[config.mk]
export PLATFORM = asap7
export DESIGN_NAME = mux_exerciser
export DESIGN_NICKNAME = d
export VERILOG_FILES = /design/src/rtl/mux_exerciser.sv
export SDC_FILE = /design/constraint.sdc
export NUM_CORES = 1
export LEC_CHECK = 0
export ABC_AREA = 1
export BUFFER_PORTS_ARGS = -buffer_cell BUFx2_ASAP7_75t_R
export CAP_MARGIN = 20
export CORE_ASPECT_RATIO = 1.25
export CORE_MARGIN = 1
export CORE_UTILIZATION = 58
export CORNER = TC
export DETAILED_ROUTE_END_ITERATION = 16
export MAX_ROUTING_LAYER = M5
export PLACE_DENSITY = 0.85
export SYNTH_ARGS = -nofsm -noshare
export SYNTH_HDL_FRONTEND = slang
export SYNTH_SLANG_ARGS = --single-unit
[constraint.sdc]
# times in ps, capacitances in fF
create_clock -name wb_clk_i -period 303 [get_ports wb_clk_i]
set_clock_uncertainty 15 [all_clocks]
set_input_delay 45.45 -clock wb_clk_i [delete_from_list [all_inputs] [get_ports wb_clk_i]]
set_output_delay 45.45 -clock wb_clk_i [all_outputs]
set_load 2 [all_outputs]
[src/rtl/mux_exerciser.sv]
// mux_exerciser: on-chip stimulus generator and response checker for a 4:1 mux
// with two output implementations (bfg and gf). It sweeps all 64 combinations
// of {s1,s0,i3..i0} and then reports a saturating mismatch count per output,
// along with pass/done.
//
// Optional build macro MUX_EXERCISER_CAPTURE_EN adds a first-failure capture
// (fail_valid_o, fail_vec_o, fail_obs_o).
//
// Handshake: start_i and abort_i are single-cycle pulses sampled on wb_clk_i.
// start_i is accepted only in IDLE. abort_i has priority over start_i, and
// abort_i takes effect in any non-IDLE state.
module mux_exerciser #(
    parameter int SETTLE_CYCLES = 4,
    parameter int ERR_W         = 7
) (
    input  logic             wb_clk_i,
    input  logic             wb_rst_ni,
    input  logic             start_i,
    input  logic             abort_i,
    input  logic             bfg_out_i,
    input  logic             gf_out_i,
    output logic [3:0]       drv_i_o,
    output logic [1:0]       drv_s_o,
    output logic [5:0]       vec_idx_o,
    output logic             busy_o,
    output logic             done_o,
    output logic             pass_o,
    output logic [ERR_W-1:0] bfg_err_o,
    output logic [ERR_W-1:0] gf_err_o
`ifdef MUX_EXERCISER_CAPTURE_EN
    ,
    output logic             fail_valid_o,
    output logic [5:0]       fail_vec_o,
    output logic [1:0]       fail_obs_o
`endif
);

    localparam int CNT_W = (SETTLE_CYCLES > 1) ? $clog2(SETTLE_CYCLES) : 1;
    localparam logic [ERR_W-1:0] ERR_MAX = {ERR_W{1'b1}};

    typedef enum logic [2:0] {
        S_IDLE,
        S_DRIVE,
        S_SETTLE,
        S_SAMPLE,
        S_DONE
    } state_t;

    state_t           state_q;
    state_t           state_d;
    logic [CNT_W-1:0] settle_cnt_q;
    logic [1:0]       bfg_sync_q;
    logic [1:0]       gf_sync_q;
    logic             start_go;
    logic             abort_go;
    logic             exp_bit;
    logic             bfg_mis;
    logic             gf_mis;

    // Two-flop synchronizers on the returning mux outputs.
    always_ff @(posedge wb_clk_i) begin
        if (!wb_rst_ni) begin
            bfg_sync_q <= 2'b00;
            gf_sync_q  <= 2'b00;
        end else begin
            bfg_sync_q <= {bfg_sync_q[0], bfg_out_i};
            gf_sync_q  <= {gf_sync_q[0], gf_out_i};
        end
    end

    // State register.
    always_ff @(posedge wb_clk_i) begin
        if (!wb_rst_ni) begin
            state_q <= S_IDLE;
        end else begin
            state_q <= state_d;
        end
    end

    // Next-state logic and decoded strobes.
    // exp_bit selects data bit v[5:4] out of v[3:0].
    always_comb begin
        state_d  = state_q;
        start_go = 1'b0;
        abort_go = 1'b0;
        exp_bit  = vec_idx_o[vec_idx_o[5:4]];
        bfg_mis  = (bfg_sync_q[1] != exp_bit);
        gf_mis   = (gf_sync_q[1] != exp_bit);
        if (state_q == S_IDLE) begin
            if (start_i && !abort_i) begin
                start_go = 1'b1;
                state_d  = S_DRIVE;
            end
        end else if (abort_i) begin
            abort_go = 1'b1;
            state_d  = S_IDLE;
        end else begin
            case (state_q)
                S_DRIVE:  state_d = S_SETTLE;
                S_SETTLE: if (settle_cnt_q == '0) state_d = S_SAMPLE;
                S_SAMPLE: state_d = (vec_idx_o == 6'd63) ? S_DONE : S_DRIVE;
                S_DONE:   state_d = S_IDLE;
                default:  state_d = S_IDLE;
            endcase
        end
    end

    // Datapath: drive registers, settle counter, error counters and status flags.
    always_ff @(posedge wb_clk_i) begin
        if (!wb_rst_ni) begin
            drv_i_o      <= 4'd0;
            drv_s_o      <= 2'd0;
            vec_idx_o    <= 6'd0;
            busy_o       <= 1'b0;
            done_o       <= 1'b0;
            pass_o       <= 1'b0;
            bfg_err_o    <= '0;
            gf_err_o     <= '0;
            settle_cnt_q <= '0;
        end else if (start_go) begin
            bfg_err_o <= '0;
            gf_err_o  <= '0;
            done_o    <= 1'b0;
            pass_o    <= 1'b0;
            vec_idx_o <= 6'd0;
            busy_o    <= 1'b1;
        end else if (abort_go) begin
            busy_o  <= 1'b0;
            drv_i_o <= 4'd0;
            drv_s_o <= 2'd0;
        end else begin
            case (state_q)
                S_DRIVE: begin
                    drv_i_o      <= vec_idx_o[3:0];
                    drv_s_o      <= vec_idx_o[5:4];
                    settle_cnt_q <= CNT_W'(SETTLE_CYCLES - 1);
                end
                S_SETTLE: begin
                    if (settle_cnt_q != '0) settle_cnt_q <= settle_cnt_q - 1'b1;
                end
                S_SAMPLE: begin
                    if (bfg_mis && bfg_err_o != ERR_MAX) bfg_err_o <= bfg_err_o + 1'b1;
                    if (gf_mis && gf_err_o != ERR_MAX) gf_err_o <= gf_err_o + 1'b1;
                    if (vec_idx_o != 6'd63) vec_idx_o <= vec_idx_o + 1'b1;
                end
                S_DONE: begin
                    done_o  <= 1'b1;
                    pass_o  <= (bfg_err_o == '0) && (gf_err_o == '0);
                    busy_o  <= 1'b0;
                    drv_i_o <= 4'd0;
                    drv_s_o <= 2'd0;
                end
                default: ;
            endcase
        end
    end

`ifdef MUX_EXERCISER_CAPTURE_EN
    // First-failure capture; later failures never overwrite it.
    always_ff @(posedge wb_clk_i) begin
        if (!wb_rst_ni || start_go) begin
            fail_valid_o <= 1'b0;
            fail_vec_o   <= 6'd0;
            fail_obs_o   <= 2'b00;
        end else if (state_q == S_SAMPLE && !abort_i && (bfg_mis || gf_mis) && !fail_valid_o) begin
            fail_valid_o <= 1'b1;
            fail_vec_o   <= vec_idx_o;
            fail_obs_o   <= {bfg_sync_q[1], gf_sync_q[1]};
        end
    end
`endif

endmodule
# Yosys cells after proc, flatten, opt, wreduce, memory -nomap -nowiden
# Cells that the tools add are included.
[word_totals] wordCells=75 inputBits=6 output_inout_bits=29 ff_bits=38
[op_classes] addsub=4 n_reduce_logical=21 mux=21 bitwise=3 n_lt_le_gt_ge=1 n_eq_ne=13
[op_table] op="$mux W3" count=5
[op_table] op="$add A7 B1 Y7 const B" count=2
[op_table] op="$logic_not A7 Y1" count=2
[op_table] op="$ne A7 B7 Y1 const B" count=2
[op_table] op="$pmux W3 S3" count=1
[op_table] op="$reduce_and A3 Y1" count=3
[op_table] op="$mux W1" count=8
[op_table] op="$pmux W2 S2" count=2
[op_table] op="$pmux W4 S2" count=1
[op_table] op="$add A6 B1 Y6 const B" count=1
[op_table] op="$eq A3 B2 Y1 const B" count=2
[op_table] op="$eq A6 B6 Y1 const B" count=1
[op_table] op="$ne A6 B6 Y1 const B" count=1
[op_table] op="$reduce_and A2 Y1" count=3
[op_table] op="$reduce_bool A3 Y1" count=2
[op_table] op="$logic_and A1 B1 Y1" count=4
[op_table] op="$lt A2 B4 Y1 const B" count=1
[op_table] op="$mux W2" count=2
[op_table] op="$mux W4" count=1
[op_table] op="$ne A4 B4 Y1 const B" count=1
[op_table] op="$reduce_and A4 Y1" count=1
[op_table] op="$reduce_bool A2 Y1" count=2
[op_table] op="$eq A3 B1 Y1 const B" count=1
[op_table] op="$eq A3 B3 Y1 const B" count=1
[op_table] op="10 further kinds" count=13

# Logic depth before layout (Yosys ltp)
[logic_depth] word_depth=6 depth_mapped=9 ltp_nobuf=8

# Worst setup path before layout
# No wires, ideal clock.
[synth_path] path_kind="register to register" start="register bfg_err_o[0]" end="register bfg_err_o[1]" path_stages_with_launch=7 arrival_ps=224.6 setup_slack_ps=42.4 setup_time_ps=21.0 path_buffers=0 t_required_ps=267.0 cell_sequence="DFFHQNx1 > NOR3x2 > NAND3x1 > NOR2x1 > NAND2x1 > NAND3x1 > AOI21x1"
[synth_via] elab_chain_len=3
[synth_lines] element="from (decl)" line="28" text="output logic [ERR_W-1:0] bfg_err_o,"
[synth_lines] element="from (signal assigned)" line="142" text="if (bfg_mis && bfg_err_o != ERR_MAX) bfg_err_o <= bfg_err_o + 1'b1;"
[synth_lines] element="branches (longest 3 deep; another with $add A7 B1 Y7)"
# Parallel ways; which one is timed is not known.
# A chain may end at the register's enable or synchronous reset.

# Worst setup path in the final report
[layout_path] start="register vec_idx_o[5]" end="register bfg_err_o[6]"
[layout_via] elab_chain_len=5
[layout_lines] element="from (decl)" line="24" text="output logic [5:0] vec_idx_o,"
[layout_lines] element="from (signal assigned)" line="144" text="if (vec_idx_o != 6'd63) vec_idx_o <= vec_idx_o + 1'b1;"
[layout_lines] element="$bmux W1 S2" line="86" text="exp_bit = vec_idx_o[vec_idx_o[5:4]];"
[layout_lines] element="$mux W1 (implied by the code)" line="86"
[layout_lines] element="$ne A1 B1 Y1" line="87" text="bfg_mis = (bfg_sync_q[1] != exp_bit);"
[layout_lines] element="$logic_and A1 B1 Y1" line="142"
[layout_lines] element="$reduce_and A3 Y1 (no line)"
# No other way between the ends. The select of a mux whose other input is x is not followed.

==> run metrics <==
TritonCTS Buffers=5; Hold Crit Class=in2reg; ANT cells=0; P per Cell Area=6740 mW/mm^2; xor/xnor share of the synthesized area=0.0413; die area=95.5 sq um; placement row count=31; status=completed; core area=between 50 and 60 sq um; grt total ovfl=0; post-synthesis sequential area ratio=0.317; RSZ-0062 raised after global routing=false; Crit. Startpoint=vec_idx_o[5]; post-synthesis compound-gate area fraction=0.233; largest family of logic cells by synthesized area=simple AND/OR/NAND/NOR gates; buffer count from post-CTS setup fixing=0; share of post-route cells with drive strength above 1=0.323; worst slew pin tran=96.7 ps; Starting Density=0.605; Max FO, Critical Path=8; Area Growth Syn to Fin=13.1%; cells after synthesis=268; Worst-path clk slew=37 ps; Primary FF master, synth=DFFHQNx1; worst path required time=326 ps; headroom to the max-slew limit=0.698; deepest clock path buffer count=2; Slew Limit Fails=0; adder-cell area share of the yosys netlist=0; GRT Util Overall=0.106; simple-gate share of the synthesized area=0.308; Resized cells post-CTS=0; Final nets=315; pin count of the biggest net entering global routing=18; Netlist Area Pre-Place=35.0 sq um; Max VDD drop=0.00196 V; Final ANT Viol Nets=0; max_cap viols=0; I/O Buffers=34; WP data arrival=307 ps; final hold viol count=0; Clock Latency Late Sink=54 ps; commonest non-fill, non-tap cell in the layout=BUFx2; Power, Total=267 uW; wire per inst=1.55 microns; vias in the first global route=2,347; first-pass GRT wire length=around 1000 microns; Pre-antenna DRT Iters=3; Post-synth ARST share=0; Routed WL=575 microns; Via density=between 6 and 7; Pleak=0.0373 uW; R2R setup slack=20 ps; DRC=0; Syn Nets=about 270; Critical Path End=bfg_err_o[6]; worst r2r path cells=7; CP Launch Type=register; Synth Area per Inst=0.131 sq um; Placer Congestion=about 0.58; synth unique cells=33; DR vias=~2,300; setup TNS=0 ps; Final Critical Period=283 ps; H-tree levels=2; final period utilization=0.935; CTS tree=done; Synth Warn #=1; crit path kind=reg2reg; Ports=35; Final Setup Violations=0; DIE HEIGHT=10.7 microns; Core Util, Final=0.684; achievable frequency=3.53 GHz; die span in x=~8.9 microns; r2r startpoint=vec_idx_o[5]; Synth Register Bits=38; Root Driver=BUFx2; r2r endpoint=bfg_err_o[6]; DP Wirelength=462 microns; most frequent cells in the layout=42 x BUFx2, 38 x DFFHQNx1, 32 x INVx1; Sink Count=38; CP endpoint kind=register; Iter 0 DRT Violations=33
-- worst min path at each step --
stage	slack, ps	end	start	depth (start not counted)
6_report	7	drv_i_o[3]	wb_rst_ni	2
4_1_cts	6	gf_sync_q[0]	gf_out_i	3
3_3_place_gp	33	bfg_sync_q[1]	bfg_sync_q[0]	1
2_1_floorplan	34	state_q[2]	wb_rst_ni	1
5_1_grt	3	gf_sync_q[0]	gf_out_i	3
3_5_place_dp	34	gf_sync_q[1]	gf_sync_q[0]	1
-- cell usage after synthesis (2+ instances only) --
master | instances | area (sq um)
NAND2x1 | 15 | 1.31
BUFx6f | 3 | 0.437
AOI21x1 | 28 | 3.27
AO21x1 | 9 | 0.787
NAND3x1 | 15 | 2.41
OA211x2 | 2 | 0.233
AND3x1 | 19 | 1.66
AND2x2 | 9 | 0.787
AND3x2 | 2 | 0.204
INVx1 | 32 | 1.40
NOR2x2 | 6 | 0.875
INVx4 | 2 | 0.175
NOR3x1 | 3 | 0.481
OAI21x1 | 25 | 2.92
BUFx2 | 3 | 0.219
XOR2x2 | 9 | 1.44
NOR2x1 | 20 | 1.75
DFFHQNx1 | 38 | 11.1
OA21x2 | 6 | 0.612
AND4x1 | 3 | 0.306
BUFx12f | 2 | 0.525
INVx2 | 6 | 0.350
-- critical path: stages, from the launching register on --
cell,delay [ps]
DFFHQNx1,92
INVx6,26
OAI21x1,17
NOR2x1,19
OAI21x1,12
AOI21x1,50
NAND2x1,20
AOI21x1,15
-- area by class of cell --
cell class                 count  area (sq um)
sequential                    38          11.1
clock buffer                   8         0.758
inverter                      44          2.36
fill                         328          18.3
timing repair buffer          42          3.21
multi-input combinational    178          20.4
tap                           62          1.81
-- power by group --
| part | total, uW | switching (uW) | leakage [uW] | internal, uW |
|---|---|---|---|---|
| clock | 88.9 | 49.2 | 0.000853 | 39.7 |
| combinational | 25.2 | 15.9 | 0.0281 | 9.29 |
| sequential | 153 | 2.50 | 0.00836 | 150 |
-- per-stage QoR --
| step | area, sq um | instances | hold WS [ps] | setup slack (ps) |
|---|---|---|---|---|
| after CTS | 39.6 | 372 | 5.54 | 20.2 |
| after global placement | 38.7 | 362 | 33.5 | 22.9 |
| after detailed placement | 38.7 | 362 | 34.1 | 21.2 |
| after global routing | 39.6 | 372 | 3.14 | 8.63 |
| after floorplan | 35.0 | 268 | 33.7 | 42.4 |
| final | 39.6 | 372 | 7.11 | 19.6 |
-- per-layer routing --
layer	track usage	up-vias	wire length (microns)
M7	-	-	0
M3	0.180	94	307
M2	0.162	1220	211
M4	0.0268	17	41
M1	-	957	-
M5	0.0217	0	15
M6	-	0	0
-- state kept, by name (all words and copies together), names as in the netlist, 2 cells and up --
name / flops
bfg_err_o: 7
gf_err_o: 7
vec_idx_o: 6
drv_i_o: 4
state_q: 3
bfg_sync_q: 2
drv_s_o: 2
gf_sync_q: 2
settle_cnt_q: 2
-- cells by family (layout without fill, tap and decap cells) --
logic type,Yosys count,in the layout
compound gates,72,72
xor+xnor,9,9
buf+inv,52,94
simple gates,97,97
flops,38,38
-- what timing repair did --
action / 4_1_cts / 5_1_grt
hold buffers: 2 / 0
endpoints found under the hold margin: 2 / 0
setup endpoints to repair: 0 / 0
No activity file was read; power rests on OpenSTA's default activity.
